===== config.mk =====
export PLATFORM = ihp-sg13g2
export DESIGN_NAME = lsu_rmw
export DESIGN_NICKNAME = d
export VERILOG_FILES = /design/src/rtl/lsu_rmw.sv
export SDC_FILE = /design/constraint.sdc
export NUM_CORES = 1
export LEC_CHECK = 0
export BUFFER_PORTS_ARGS = -buffer_cell sg13g2_buf_2
export CORE_ASPECT_RATIO = 2
export CORE_UTILIZATION = 54
export CTS_BUF_LIST = sg13g2_buf_8
export DETAILED_ROUTE_END_ITERATION = 12
export GPL_TIMING_DRIVEN = 0
export PLACE_DENSITY = 0.92
export SLEW_MARGIN = 20
export SYNTH_ARGS = -nofsm -noshare
export SYNTH_HDL_FRONTEND = slang
export SYNTH_SLANG_ARGS = --single-unit

===== constraint.sdc =====
create_clock -name Clock -period 1.4 [get_ports Clock]
set_input_delay 0.28 -clock Clock [delete_from_list [all_inputs] [get_ports Clock]]
set_output_delay 0.28 -clock Clock [all_outputs]
set_load 0.05 [all_outputs]

===== src/rtl/lsu_rmw.sv =====
// Load/store unit bridging the CPU datapath to a single-port, word-wide,
// little-endian data memory. Sub-word stores are done as read-modify-write;
// sub-word loads are sign- or zero-extended.
// Optional feature macro: LSU_MISALIGN_TRAP_EN (reject misaligned half/word).
module lsu_rmw #(
    parameter int ADDR_W = 32
) (
    input  logic              Clock,
    input  logic              Reset_n,
    input  logic              req,
    input  logic              we,
    input  logic [1:0]        size,
    input  logic              sign_ext,
    input  logic [ADDR_W-1:0] addr,
    input  logic [31:0]       wdata,
    output logic              busy,
    output logic              done,
    output logic [31:0]       rdata,
    output logic              misalign,
    output logic [ADDR_W-1:0] mem_addr,
    output logic [31:0]       mem_wdata,
    output logic              mem_rw,
    input  logic [31:0]       mem_rdata
);

    typedef enum logic [1:0] {
        IDLE = 2'd0,
        RD   = 2'd1,
        WR   = 2'd2,
        RESP = 2'd3
    } state_t;

    state_t      state;
    logic        we_q;
    logic [1:0]  size_q;
    logic        sign_q;
    logic [1:0]  lo_q;
    logic [15:0] wdata_q;

    // Select the addressed lane of a memory word and extend it.
    function automatic logic [31:0] extract(input logic [31:0] word,
                                            input logic [1:0]  lo,
                                            input logic [1:0]  sz,
                                            input logic        sx);
        logic [7:0]  b;
        logic [15:0] h;
        case (lo)
            2'd0:    b = word[7:0];
            2'd1:    b = word[15:8];
            2'd2:    b = word[23:16];
            default: b = word[31:24];
        endcase
        h = lo[1] ? word[31:16] : word[15:0];
        if (sz[1])
            extract = word;
        else if (sz[0])
            extract = {{16{sx & h[15]}}, h};
        else
            extract = {{24{sx & b[7]}}, b};
    endfunction

    // Replace only the addressed lane(s) of the old word with store data.
    function automatic logic [31:0] merge(input logic [31:0] old,
                                          input logic [15:0] nd,
                                          input logic [1:0]  lo,
                                          input logic        half);
        logic [31:0] r;
        r = old;
        if (half) begin
            if (lo[1]) r[31:16] = nd;
            else       r[15:0]  = nd;
        end else begin
            case (lo)
                2'd0:    r[7:0]   = nd[7:0];
                2'd1:    r[15:8]  = nd[7:0];
                2'd2:    r[23:16] = nd[7:0];
                default: r[31:24] = nd[7:0];
            endcase
        end
        merge = r;
    endfunction

`ifdef LSU_MISALIGN_TRAP_EN
    function automatic logic is_misaligned(input logic [1:0] sz,
                                           input logic [1:0] lo);
        if (sz[1])      is_misaligned = (lo != 2'd0);
        else if (sz[0]) is_misaligned = lo[0];
        else            is_misaligned = 1'b0;
    endfunction
`else
    assign misalign = 1'b0;
`endif

    // Request sequencer: all handshake and memory-side outputs are registered.
    always_ff @(posedge Clock or negedge Reset_n) begin
        if (!Reset_n) begin
            state     <= IDLE;
            we_q      <= 1'b0;
            size_q    <= 2'd0;
            sign_q    <= 1'b0;
            lo_q      <= 2'd0;
            wdata_q   <= '0;
            busy      <= 1'b0;
            done      <= 1'b0;
            rdata     <= '0;
            mem_addr  <= '0;
            mem_wdata <= '0;
            mem_rw    <= 1'b0;
`ifdef LSU_MISALIGN_TRAP_EN
            misalign  <= 1'b0;
`endif
        end else begin
            case (state)
                IDLE: begin
                    if (req) begin
                        we_q     <= we;
                        size_q   <= size;
                        sign_q   <= sign_ext;
                        lo_q     <= addr[1:0];
                        wdata_q  <= wdata[15:0];
                        busy     <= 1'b1;
                        mem_addr <= {addr[ADDR_W-1:2], 2'b00};
`ifdef LSU_MISALIGN_TRAP_EN
                        if (is_misaligned(size, addr[1:0])) begin
                            misalign <= 1'b1;
                            done     <= 1'b1;
                            state    <= RESP;
                        end else
`endif
                        if (we && size[1]) begin
                            mem_wdata <= wdata;
                            mem_rw    <= 1'b1;
                            state     <= WR;
                        end else begin
                            state <= RD;
                        end
                    end
                end
                RD: begin
                    if (we_q) begin
                        mem_wdata <= merge(mem_rdata, wdata_q, lo_q, size_q[0]);
                        mem_rw    <= 1'b1;
                        state     <= WR;
                    end else begin
                        rdata <= extract(mem_rdata, lo_q, size_q, sign_q);
                        done  <= 1'b1;
                        state <= RESP;
                    end
                end
                WR: begin
                    mem_rw <= 1'b0;
                    done   <= 1'b1;
                    state  <= RESP;
                end
                default: begin
                    done  <= 1'b0;
                    busy  <= 1'b0;
`ifdef LSU_MISALIGN_TRAP_EN
                    misalign <= 1'b0;
`endif
                    state <= IDLE;
                end
            endcase
        end
    end

endmodule


=== Yosys cells after proc, flatten, opt, wreduce, memory -nomap -nowiden ===
Cells that the tools add are included.

* Bits in registers: 121
* Output and inout port bits: 100
* Word-level logic and storage cells: 67

* Reductions and logical operators: 13
* Multiplexer cells: 29
* Bitwise operators: 5
* Eq/ne operators: 8

{| class="wikitable"
|+ Operators with widths
! kind !! number
|-
| 2-to-1 mux 32 bit || 6
|-
| one-hot mux 32 bit (2 select lines) || 1
|-
| 2-to-1 mux 16 bit || 3
|-
| 2-to-1 mux 8 bit || 6
|-
| one-hot mux 8 bit (3 select lines) || 1
|-
| != test 2 bit, second input constant || 4
|-
| AND reduction 2 bit || 4
|-
| AND reduction 4 bit || 2
|-
| 2-to-1 mux 1 bit || 6
|-
| one-hot mux 1 bit (3 select lines) || 2
|-
| one-hot mux 2 bit (3 select lines) || 1
|-
| == test 2 x 1 -> 1 bit, second input constant || 2
|-
| == test 2 bit, second input constant || 2
|-
| logical NOT 2 bit || 2
|-
| 2-to-1 mux 2 bit || 2
|-
| NOT 1 bit || 3
|-
| nonzero test 3 bit || 1
|-
| OR reduction 3 bit || 1
|-
| AND 1 bit || 2
|-
| one-hot mux 1 bit (2 select lines) || 1
|-
| nonzero test 2 bit || 1
|-
| OR reduction 2 bit || 1
|-
| logical AND 1 bit || 1
|}

=== Logic depth before layout (Yosys ltp) ===
Gate-level depths: netlist of the first run.

* Depth in word-level cells: 7
* Depth in mapped cells: 8
* Depth with buffers taken out: 4

=== Worst setup path after synthesis of the first run ===
Ideal clock, no wire load.

* Path type: in2reg
* From: input port req
* To: register mem_wdata[8]
* Slack: 0.355 ns
* Cell stages on the path: 6
* Required time: 1.271 ns
* Arrival: 0.916 ns
* Cells stage by stage: nand3_1 -> o21ai_1 -> buf_8 -> nand2_2 -> buf_8 -> a22oi_1

* Cells in the longest elaborated chain, start to end: 2

{| class="wikitable"
|+ RTL lines
! item !! line !! source
|-
| start, declared || 10 || <nowiki>input logic req,</nowiki>
|-
| != test 2 bit (no line) || -- ||
|-
| AND reduction 4 bit (no line) || -- ||
|-
| end signal, assigned || 131 || <nowiki>mem_wdata <= wdata;</nowiki>
|-
| end signal, assigned || 141 || <nowiki>mem_wdata <= merge(mem_rdata, wdata_q, lo_q, size_q[0]);</nowiki>
|-
| end, declared || 21 || <nowiki>output logic [31:0] mem_wdata,</nowiki>
|}

No other way between the ends.
A chain may end at the register's enable or synchronous reset.

=== Final worst setup path of the first run ===
* From: register lo_q[0]
* To: register rdata[29]

* Cells in the longest elaborated chain, start to end: 7
* Elaborated cells on any way between the ends: 9
* Classes of those cells: 2 x eq/ne; 5 x mux; 1 x bitwise; 1 x reduce/logical

{| class="wikitable"
|+ RTL lines
! item !! line !! source
|-
| start, declared || 37 || <nowiki>logic [1:0] lo_q;</nowiki>
|-
| start signal, assigned || 119 || <nowiki>lo_q <= addr[1:0];</nowiki>
|-
| == test 2 bit, or another cell as far along || 47 || <nowiki>case (lo)</nowiki>
|-
| one-hot mux 8 bit (3 select lines) * || 47 ||
|-
| 2-to-1 mux 8 bit * || 140 || <nowiki>if (we_q) begin</nowiki>
|-
| 2-to-1 mux 8 bit * || 113 || <nowiki>case (state)</nowiki>
|-
| AND 1 bit * || 59 || <nowiki>extract = {{24{sx & b[7]}}, b};</nowiki>
|-
| 2-to-1 mux 32 bit * || 56 || <nowiki>else if (sz[0])</nowiki>
|-
| 2-to-1 mux 32 bit * || 54 || <nowiki>if (sz[1])</nowiki>
|-
| end signal, assigned || 145 || <nowiki>rdata <= extract(mem_rdata, lo_q, size_q, sign_q);</nowiki>
|-
| end, declared || 18 || <nowiki>output logic [31:0] rdata,</nowiki>
|}

Every way passes the cells marked *; elsewhere a longest branch is shown, timed or not. The select of a mux whose other input is x is not followed.

==> results.yml, run 1 <==
run_status:
  status: "finished with violations"
  violations: "max-fanout violations"
synthesis:
  synth_mux_area_frac: 0.0921
  synthMostInstantiatedCell: "dfrbpq_1"
  synth_largest_area_cell: "dfrbpq_1"
  synth_top_cell_area_share: 0.501
  synth_flop_cell: "dfrbpq_1"
  ys_types: 29
  synth_area_mm2: 0.0118
  synth_comb_area_leader: "compound AO/OA/AOI/OAI gates"
  synthTopCellsByArea: "dfrbpq_1 (50%), mux2_1 (9.2%), o21ai_1 (8.1%)"
  syn_avg_cell_area_um2: 16.8
  yosys.area_share.xor_xnor: 0
  synthCells: 704
  synth_compound_area_frac: 0.171
  yosys-top-cells-count: "dfrbpq_1 (121), o21ai_1 (105), mux2_1 (60)"
  synthSimpleGateAreaFrac: 0.145
  ys_seq_elements: 121
  ys_seq_area_frac: 0.501
  yosys_warnings: 1
detailed_routing:
  wl_metal3_mm: 13.9
  wl_mm: 36.4
  drtAntennaViolNets: 0
  wl_metal2_mm: 16.4
  wire_per_inst_um: 35.0
  drc: 0
  viasPerCell: 6.90
  dr_wl_metal4_mm: 6.05
  drt_iter0_drc: 662
  highest_layer: "Metal5"
  vias: 7175
  dr.pass1.iters: 5
critical_path:
  path_cells: "buf_8 -> buf_2 -> mux2_1 -> a22oi_1 -> and3_1 -> buf_8 -> buf_8 -> buf_4 -> o21ai_1"
  max_stage_delay_ns: 0.18
  cp_data_arrival_time_ns: 1.57
  rr_startpoint: "lo_q[0]"
  crit_path_end_kind: "flop"
  required_ns: 1.57
  critPathLaunchType: "flop"
  cp_slowest_cell: "dfrbpq_1"
  critPathKind: "reg -> reg"
  r2r_cells: 9
  r2r_end: "rdata[29]"
  path_common_cell: "buf_8"
  path_max_fanout: 8
  r2r_slack_ns: 0.005
power:
  vdd_ir_drop_max_mv: 15.5
  clkPwrFrac: 0.184
  p_sw_frac: 0.375
  intPower_uw: 12900
  leakagePower_uw: 0.487
  power_density_mw_per_mm2: 1320
  seqPwrFrac: 0.378
  combPwrFrac: 0.438
  p_switching_uw: 7730
cts:
  cts_buffer_depth: 3
  htreeDepth: 5
  clk_pin_slew_ns: 0.03
  clock_tree.root_cell: "buf_8"
  hold_buffers: 0
  insertion_delay_ns: 0.30
  cts-buffers-inserted: 49
  cts_tree: "built"
  clock_sinks: 121
final_layout:
  fin_nets: 1138
  drive_gt1_frac: 0.322
  syn_to_final_growth_pct: 32.6
  fin_area_mm2: 0.0157
  num_antenna_cells: 0
place:
  numPortBuffers: 199
  dpl-instance-area_mm2: 0.0142
  gp_congestion: 0.579
  hpwlAfterDp_mm: 27.8
job:
  cap_violations: 0
sta:
  setup_tns_ns: 0
  hold_viol_final: 0
  drv_fanout: 1
  fmax_mhz: 717
  final.period_utilization: 0.996
  worstMarginPinSlew_ns: 0.304
  finalCriticalPeriod_ns: 1.39
  clock_skew_ns: 0.00830
  slew_headroom: 0.879
  whs_ns: 0.144
  setup-violations-final: 0
  drv_slew: 0
grt:
  gr-total-overflow: 0
  antenna_found_initial: 0
  grt_pass1_vias: 6848
  grt_usage: 0.144
  grt_start_max_net_pins: 17
  grt_pass1_wl_mm: 52.2
floorplanning:
  start_util: 0.556
  num_tap_cells: 0
  boundaryPins: 203
  core_area_mm2: 0.0213
  rows: 54
  die_w_um: 140
  die_area_mm2: 0.0341
  die_height_um: 244
min_path:
  min_path_type: "in -> reg"
  hold_path_end: "lo_q[1]"
  hold_start: "addr[1]"
  min_path_cells: 3
[repair_timing]
item | in CTS | in global routing
gates cloned | 0 | 0
endpoints found under the hold margin | 0 | 0
setup buffers | 3 | 5
pin swaps | 8 | 11
setup endpoints to repair | 100 | 82
gates resized for setup | 43 | 23
[state kept, by name, indices dropped and copies added (netlist names)]
| name | count |
|---|---|
| busy | 1 |
| done | 1 |
| lo_q | 2 |
| mem_addr | 30 |
| mem_rw | 1 |
| mem_wdata | 32 |
| rdata | 32 |
| sign_q | 1 |
| size_q | 2 |
| state | 2 |
| wdata_q | 16 |
| we_q | 1 |
[layout by cell type (no fill, tap or decap), types with 3 or more instances in the layout]
cell type / count
a21o_1: 9
a21oi_1: 52
a221oi_1: 9
a22oi_1: 33
and2_1: 32
and3_1: 8
buf_1: 73
buf_2: 233
buf_4: 23
buf_8: 66
dfrbpq_1: 119
inv_1: 57
mux2_1: 60
nand2_1: 30
nand2b_1: 12
nand3_1: 42
nand3b_1: 5
nor2_1: 25
nor2b_1: 3
nor3_1: 22
nor3_2: 3
o21ai_1: 105
or2_1: 3
tielo: 3
[worst max-delay path: cells and delay by family (launching register included)]
family	cells	cell delay, ns
buffers and inverters	5	0.48
AO/OA/AOI/OAI	2	0.24
flip-flops	1	0.18
multiplexers	1	0.18
AND/OR/NAND/NOR	1	0.18
[layout make-up]
class | count | area (µm²)
Sequential cell | 121 | 5930
Fill cell | 902 | 5580
Multi-Input combinational cell | 461 | 4860
Timing Repair Buffer | 279 | 2590
Clock buffer | 49 | 1160
Buffer | 67 | 791
Inverter | 53 | 298
Clock inverter | 7 | 38.1
Tie cell | 3 | 21.8
[per-stage QoR]
| step | std cells | total power, µW | util | worst slack [ns] |
|---|---|---|---|---|
| after CTS | 1037 | 20300 | 0.731 | 0.00533 |
| after floorplan | 706 | 13300 | - | 0.355 |
| after detailed placement | 978 | 16200 | 0.667 | -0.373 |
| after global routing | 1040 | 21400 | 0.738 | -0.0294 |
| final | 1040 | 20600 | 0.738 | 0.00504 |
| after global placement | 905 | 15600 | 0.642 | -0.595 |
[worst max path at each step]
stage	start	endpoint	slack (ns)
final	lo_q[0]	rdata[29]	0.005
after global routing	lo_q[1]	mem_wdata[8]	-0.03
after CTS	lo_q[0]	rdata[29]	0.005
after detailed placement	state[0]	mem_addr[24]	-0.37
after global placement	Reset_n	mem_wdata[8]	-0.60
after floorplan	req	mem_wdata[8]	0.35
[power by group through the flow]
stage               Combinational [µW]  Sequential (µW)  Clock [µW]
global route                      9510             7920        3970
floorplan                         3550             9800           0
CTS                               8710             7760        3790
global placement                  7880             7730           0
detailed placement                8440             7750           0
finish                            9040             7790        3800
[kinds of logic after synthesis]
group / Yosys count
AO/OA/AOI/OAI: 208
AND/OR/NAND/NOR: 193
flip-flops: 121
buffers and inverters: 121
multiplexers: 60
other: 1
[layer usage]
layer	GRT usage	up-vias
Metal1	-	3230
Metal4	0.0464	28
Metal5	0	-
Metal3	0.186	633
Metal2	0.371	3284
Power figures use the tool's default switching activity.
==> run 2, diff against run 1 <==
--- a/config.mk
+++ b/config.mk
@@ -7,11 +7,11 @@
 export LEC_CHECK = 0
 export BUFFER_PORTS_ARGS = -buffer_cell sg13g2_buf_2
 export CORE_ASPECT_RATIO = 2
-export CORE_UTILIZATION = 54
+export CORE_UTILIZATION = 49
 export CTS_BUF_LIST = sg13g2_buf_8
 export DETAILED_ROUTE_END_ITERATION = 12
 export GPL_TIMING_DRIVEN = 0
-export PLACE_DENSITY = 0.92
+export PLACE_DENSITY = 0.88
 export SLEW_MARGIN = 20
 export SYNTH_ARGS = -nofsm -noshare
 export SYNTH_HDL_FRONTEND = slang
==> constraint.sdc (replaced) <==
create_clock -name Clock -period 1.15 [get_ports Clock]
set_input_delay 0.23 -clock Clock [delete_from_list [all_inputs] [get_ports Clock]]
set_output_delay 0.23 -clock Clock [all_outputs]
set_load 0.05 [all_outputs]
==> run 2 against run 1 <==
Critical path type unchanged. Routed wire length is 32% higher. Register-to-register slack got worse by 0.19 ns. Power is 39% higher. Final area rose by 12%. Combinational power rose by 58%. The flow finishes with violations (max-fanout violations, negative setup slack). Sequential power increased by 24%.
==> results.yml, run 2 (synthesized netlist as in run 1, its figures left out) <==
final_layout:
  syn_to_final_growth_pct: 48.5
  drive_gt1_frac: 0.376
  fin_nets: 1184
  reg_top3: "mem_wdata x32, rdata x32, mem_addr x30"
  final_common_cell: "buf_2"
  utilization: 0.745
  num_antenna_cells: 0
  mostFrequentLayoutCells: "buf_2 (219), dfrbpq_1 (117), o21ai_1 (105), buf_8 (97), buf_1 (87)"
cts:
  cts-buffers-inserted: 49
  insertion_delay_ns: 0.31
  clk_pin_slew_ns: 0.03
  clock_tree.root_cell: "buf_8"
  htreeDepth: 5
  cts_buffer_depth: 3
  cts_tree: "built"
  clock_sinks: 121
sta:
  slew_headroom: 0.870
  finalCriticalPeriod_ns: 1.33
  drv_fanout: 1
  worstMarginPinSlew_ns: 0.325
  final.period_utilization: 1.16
  fmax_mhz: 751
  setup-violations-final: 64
  drv_slew: 0
  clock_skew_ns: 0.0145
  timing.final.ws_setup_ns: -0.181
  hold_viol_final: 0
  whs_ns: 0.0972
  rsz0062_at_grt: "yes"
run_status:
  violations: "max-fanout violations, negative setup slack"
  status: "finished with violations"
grt:
  gr-total-overflow: 0
  grt_usage: 0.152
  grt_start_max_net_pins: 17
  grt_pass1_wl_mm: 59.8
  grt_pass1_vias: 7284
  antenna_found_initial: 0
critical_path:
  critPathLaunchType: "flop"
  path_max_fanout: 5
  cp_data_arrival_time_ns: 1.50
  crit_path_end_kind: "flop"
  critPathKind: "reg -> reg"
  path_common_cell: "buf_16"
  max_stage_delay_ns: 0.24
  required_ns: 1.32
  path_cells: "buf_8 -> buf_16 -> buf_16 -> buf_16 -> buf_16 -> buf_16 -> buf_16 -> o21ai_1 -> nand4_1 -> a22oi_1"
  cp_slowest_cell: "nand4_1"
  path_buf_inv: 7
  crit_family: "buffers and inverters"
power:
  p_sw_frac: 0.386
  power_density_mw_per_mm2: 1640
  combPwrFrac: 0.498
  leakagePower_uw: 0.585
  intPower_uw: 17600
  p_switching_uw: 11100
  clkPwrFrac: 0.165
  seqPwrFrac: 0.336
  vdd_ir_drop_max_mv: 18.3
place:
  hpwlAfterDp_mm: 28.6
  place_ws_ns: -0.590
  gp_congestion: 0.557
  numPortBuffers: 199
floorplanning:
  die_w_um: 145
  die_area_mm2: 0.0369
  start_util: 0.501
  die_height_um: 255
  num_tap_cells: 0
  boundaryPins: 203
  core_area_mm2: 0.0236
  rows: 57
detailed_routing:
  wl_metal2_mm: 20.1
  dr.pass1.iters: 5
  wl_metal3_mm: 16.6
  drt_iter0_drc: 1143
  wire_per_inst_um: 44.2
  drc: 0
  vias: 8230
  dr_wl_metal4_mm: 10.8
  viasPerCell: 7.58
  drtAntennaViolNets: 0
  wl_mm: 48.0
min_path:
  min_path_type: "in -> reg"
job:
  cap_violations: 0
-- run 2: cell types whose count changed in the layout (fill, tap and decap cells not counted), moves of 6 or more --
| cell | previous run | this run |
|---|---|---|
| a21oi_1 | 52 | 40 |
| a21oi_2 | 0 | 12 |
| buf_1 | 73 | 87 |
| buf_16 | 0 | 24 |
| buf_2 | 233 | 219 |
| buf_4 | 23 | 14 |
| buf_8 | 66 | 97 |
| mux2_1 | 60 | 54 |
| mux2_2 | 0 | 6 |
| nor3_1 | 22 | 8 |
| nor3_2 | 3 | 17 |
-- run 2: per-stage QoR --
step | power (µW) | setup TNS (ns) | cells | instance area (µm²)
after floorplan | 16300 | 0 | 706 | 11800
after global placement | 19100 | -92.22 | 905 | 13600
after detailed placement | 19800 | -48.74 | 978 | 14200
after CTS | 26200 | -0.779 | 1059 | 16700
after global routing | 29400 | -7.54 | 1086 | 17600
final | 28700 | -6.00 | 1086 | 17600
-- run 2: what timing repair did --
item / 4_1_cts / 5_1_grt
hold buffers: 0 / 0
gates resized for setup: 177 / 76
endpoints found under the setup margin: 124 / 114
setup buffers: 33 / 28
pin swaps: 46 / 58
-- run 2: cell type report --
| cell class | count | area, µm² |
|---|---|---|
| Clock buffer | 49 | 1160 |
| Fill cell | 855 | 6020 |
| Timing Repair Buffer | 332 | 3900 |
| Multi-Input combinational cell | 461 | 5060 |
| Clock inverter | 7 | 38.1 |
| Tie cell | 3 | 21.8 |
| Sequential cell | 121 | 5930 |
| Inverter | 53 | 305 |
| Buffer | 60 | 1140 |
-- run 2: final timing paths --
check                                   start             to  slack (ns)  cells after the start
worst min-delay path                wdata[11]    wdata_q[11]         0.1                      3
worst max-delay path                  lo_q[1]   mem_wdata[9]       -0.18                     10
worst min register to register  mem_wdata[10]  mem_wdata[10]        0.30                      2
max in group asynchronous             Reset_n     wdata_q[8]        0.10                      6
worst max register to register        lo_q[1]   mem_wdata[9]       -0.18                     10
min in group asynchronous             Reset_n  mem_wdata[27]        0.43                      3
-- run 2: power by group through the flow --
stage	logic, µW	registers, µW	clock network [µW]
2_1_floorplan	4320	11900	0
3_3_place_gp	9650	9430	0
3_5_place_dp	10300	9450	0
4_1_cts	12100	9460	4640
5_1_grt	14700	9770	4940
6_report	14300	9660	4750
-- run 2: worst min-delay path: cells and delay by family --
family                 cells  cell delay [ns]
buffers and inverters      1             0.06
AND/OR/NAND/NOR            1             0.04
AO/OA/AOI/OAI              1             0.04
-- run 2: routing by layer --
| metal | up-vias | GRT usage | part of all wire |
|---|---|---|---|
| Metal1 | 3322 | - | - |
| Metal2 | 3801 | 0.384 | 0.42 |
| Metal3 | 1011 | 0.180 | 0.35 |
| Metal4 | 96 | 0.0803 | 0.23 |
| Metal5 | - | 0 | 0.0075 |
==> run 3, diff against run 2 <==
--- a/config.mk
+++ b/config.mk
@@ -6,6 +6,7 @@
 export NUM_CORES = 1
 export LEC_CHECK = 0
 export BUFFER_PORTS_ARGS = -buffer_cell sg13g2_buf_2
+export CAP_MARGIN = 15
 export CORE_ASPECT_RATIO = 2
 export CORE_UTILIZATION = 49
 export CTS_BUF_LIST = sg13g2_buf_8
@@ -16,3 +17,4 @@
 export SYNTH_ARGS = -nofsm -noshare
 export SYNTH_HDL_FRONTEND = slang
 export SYNTH_SLANG_ARGS = --single-unit
+export TNS_END_PERCENT = 10
==> run 3 against run 2 <==
The run still ends with max-fanout violations, negative setup slack unresolved. Sequential share of layout area is 1.1 points higher. Combinational power down 7%. Sequential power decreased by 0.9%.
==> results.yml, run 3 (synthesized netlist as in run 1, its figures left out) <==
run_status:
  violations: "max-fanout violations, negative setup slack"
  status: "finished with violations"
floorplanning:
  start_util: 0.501
  core_area_mm2: 0.0236
  die_area_mm2: 0.0369
  die_height_um: 255
  num_tap_cells: 0
  die_w_um: 145
  boundaryPins: 203
  rows: 57
detailed_routing:
  wl_metal3_mm: 15.3
  wire_per_inst_um: 41.2
  drc: 0
  wl_metal2_mm: 18.6
  dr_wl_metal4_mm: 9.73
  dr.pass1.iters: 6
  wl_mm: 43.8
  vias: 7858
  drt_iter0_drc: 961
  viasPerCell: 7.39
  drtAntennaViolNets: 0
cts:
  cts-buffers-inserted: 49
  clock_sinks: 121
  insertion_delay_ns: 0.31
  clk_pin_slew_ns: 0.03
  hold_buffers: 0
  cts_tree: "built"
  cts_buffer_depth: 3
  htreeDepth: 5
  clock_tree.root_cell: "buf_8"
power:
  leakagePower_uw: 0.609
  vdd_ir_drop_max_mv: 15.6
  power_density_mw_per_mm2: 1620
  p_total_uw: 27600
place:
  hpwlAfterDp_mm: 28.6
  dpl-instance-area_mm2: 0.0142
  numPortBuffers: 199
  gp_congestion: 0.557
  place_ws_ns: -0.590
grt:
  grt_start_max_net_pins: 17
  gr-total-overflow: 0
  grt_pass1_wl_mm: 58.3
  grt_pass1_vias: 7245
  antenna_found_initial: 0
  grt_usage: 0.147
critical_path:
  max_stage_delay_ns: 0.19
  path_cells: "buf_8 -> buf_16 -> buf_16 -> buf_16 -> buf_16 -> buf_16 -> buf_16 -> buf_2 -> nand3_1 -> nand3_1 -> a21o_1"
  critPathLaunchType: "flop"
  cp_data_arrival_time_ns: 1.48
  path_common_cell: "buf_16"
  required_ns: 1.33
  path_max_fanout: 5
  r2r_end: "mem_wdata[23]"
  crit_path_end_kind: "flop"
  r2r_cells: 11
  cp_slowest_cell: "nand3_1"
  r2r_slack_ns: -0.15
  critPathKind: "reg -> reg"
  rr_startpoint: "lo_q[1]"
final_layout:
  num_antenna_cells: 0
  drive_gt1_frac: 0.367
  final_common_cell: "buf_2"
  utilization: 0.722
  reg_top3: "mem_wdata x32, rdata x32, mem_addr x30"
  fin_area_mm2: 0.0170
  syn_to_final_growth_pct: 44.0
  fin_nets: 1162
  nFillCells: 888
  mostFrequentLayoutCells: "buf_2 (220), dfrbpq_1 (118), o21ai_1 (105), buf_8 (99), buf_1 (68)"
sta:
  final.period_utilization: 1.13
  hold_viol_final: 0
  setup_tns_ns: -4.92
  drv_fanout: 1
  timing.final.ws_setup_ns: -0.149
  rsz0062_at_grt: "yes"
  fmax_mhz: 770
  worstMarginPinSlew_ns: 0.334
  clock_skew_ns: 0.0146
  slew_headroom: 0.867
  setup-violations-final: 63
  finalCriticalPeriod_ns: 1.30
  drv_slew: 0
min_path:
  min_path_cells: 3
  hold_path_end: "wdata_q[11]"
  hold_start: "wdata[11]"
  min_path_type: "in -> reg"
job:
  cap_violations: 0
run 3: changes by cell type in the layout (fill, tap and decap cells not counted), moves of 2 or more:
cell,previous run,this run
nor3_2,17,10
nor3_1,8,15
buf_16,24,15
a21oi_2,12,9
nand2b_1,10,12
buf_8,97,99
buf_1,87,68
nand2b_2,2,0
a21oi_1,40,43
buf_4,14,17
run 3: metrics by stage:
stage / hold slack, ns / std cells
3_5_place_dp: 0.287 / 978
5_1_grt: 0.0784 / 1064
6_report: 0.100 / 1064
3_3_place_gp: 0.285 / 905
4_1_cts: 0.0913 / 1051
2_1_floorplan: 0.289 / 706
run 3: routing by layer:
layer,global-route usage,share of wire,up-vias
Metal2,0.372,0.42,3576
Metal1,-,-,3280
Metal4,0.0684,0.22,69
Metal5,0,0.0060,-
Metal3,0.182,0.35,933
run 3: timing repair:
action / CTS / global route
setup buffers: 21 / 12
hold endpoints to repair: 0 / 0
gates resized for setup: 151 / 64
setup endpoints to repair: 124 / 105
pin swaps: 36 / 25
run 3: layout make-up:
| cell class | count | area, µm² | share of cell area |
|---|---|---|---|
| sequential | 121 | 5930 | 0.349 |
| multi-input combinational | 461 | 4980 | 0.292 |
| timing repair buffer | 306 | 3530 | 0.208 |
| clock buffer | 49 | 1160 | 0.0679 |
| buffer | 64 | 1060 | 0.0625 |
| inverter | 53 | 301 | 0.0177 |
| clock inverter | 7 | 38.1 | 0.00224 |
| tie | 3 | 21.8 | 0.00128 |
run 3: how the worst max path moves through the flow:
stage	start	end	slack, ns
final	lo_q[1]	mem_wdata[23]	-0.15
after global routing	state[0]	mem_wdata[2]	-0.19
after CTS	lo_q[1]	mem_wdata[9]	-0.09
after detailed placement	state[0]	size_q[0]	-0.59
after global placement	Reset_n	mem_wdata[31]	-0.80
after floorplan	req	mem_wdata[8]	0.15
run 3: report_power, final:
part | internal, µW | total [µW] | switching, µW
sequential | 8620 | 9570 | 951
clock | 3130 | 4700 | 1570
combinational | 5410 | 13300 | 7920
total | 17200 | 27600 | 10400
run 3: critical path: cells and delay by family (launching register included):
kind,cells,cell delay [ns]
AND/OR/NAND/NOR,2,0.23
AO/OA/AOI/OAI,1,0.16
buffers and inverters,8,0.58
flip-flops,1,0.18
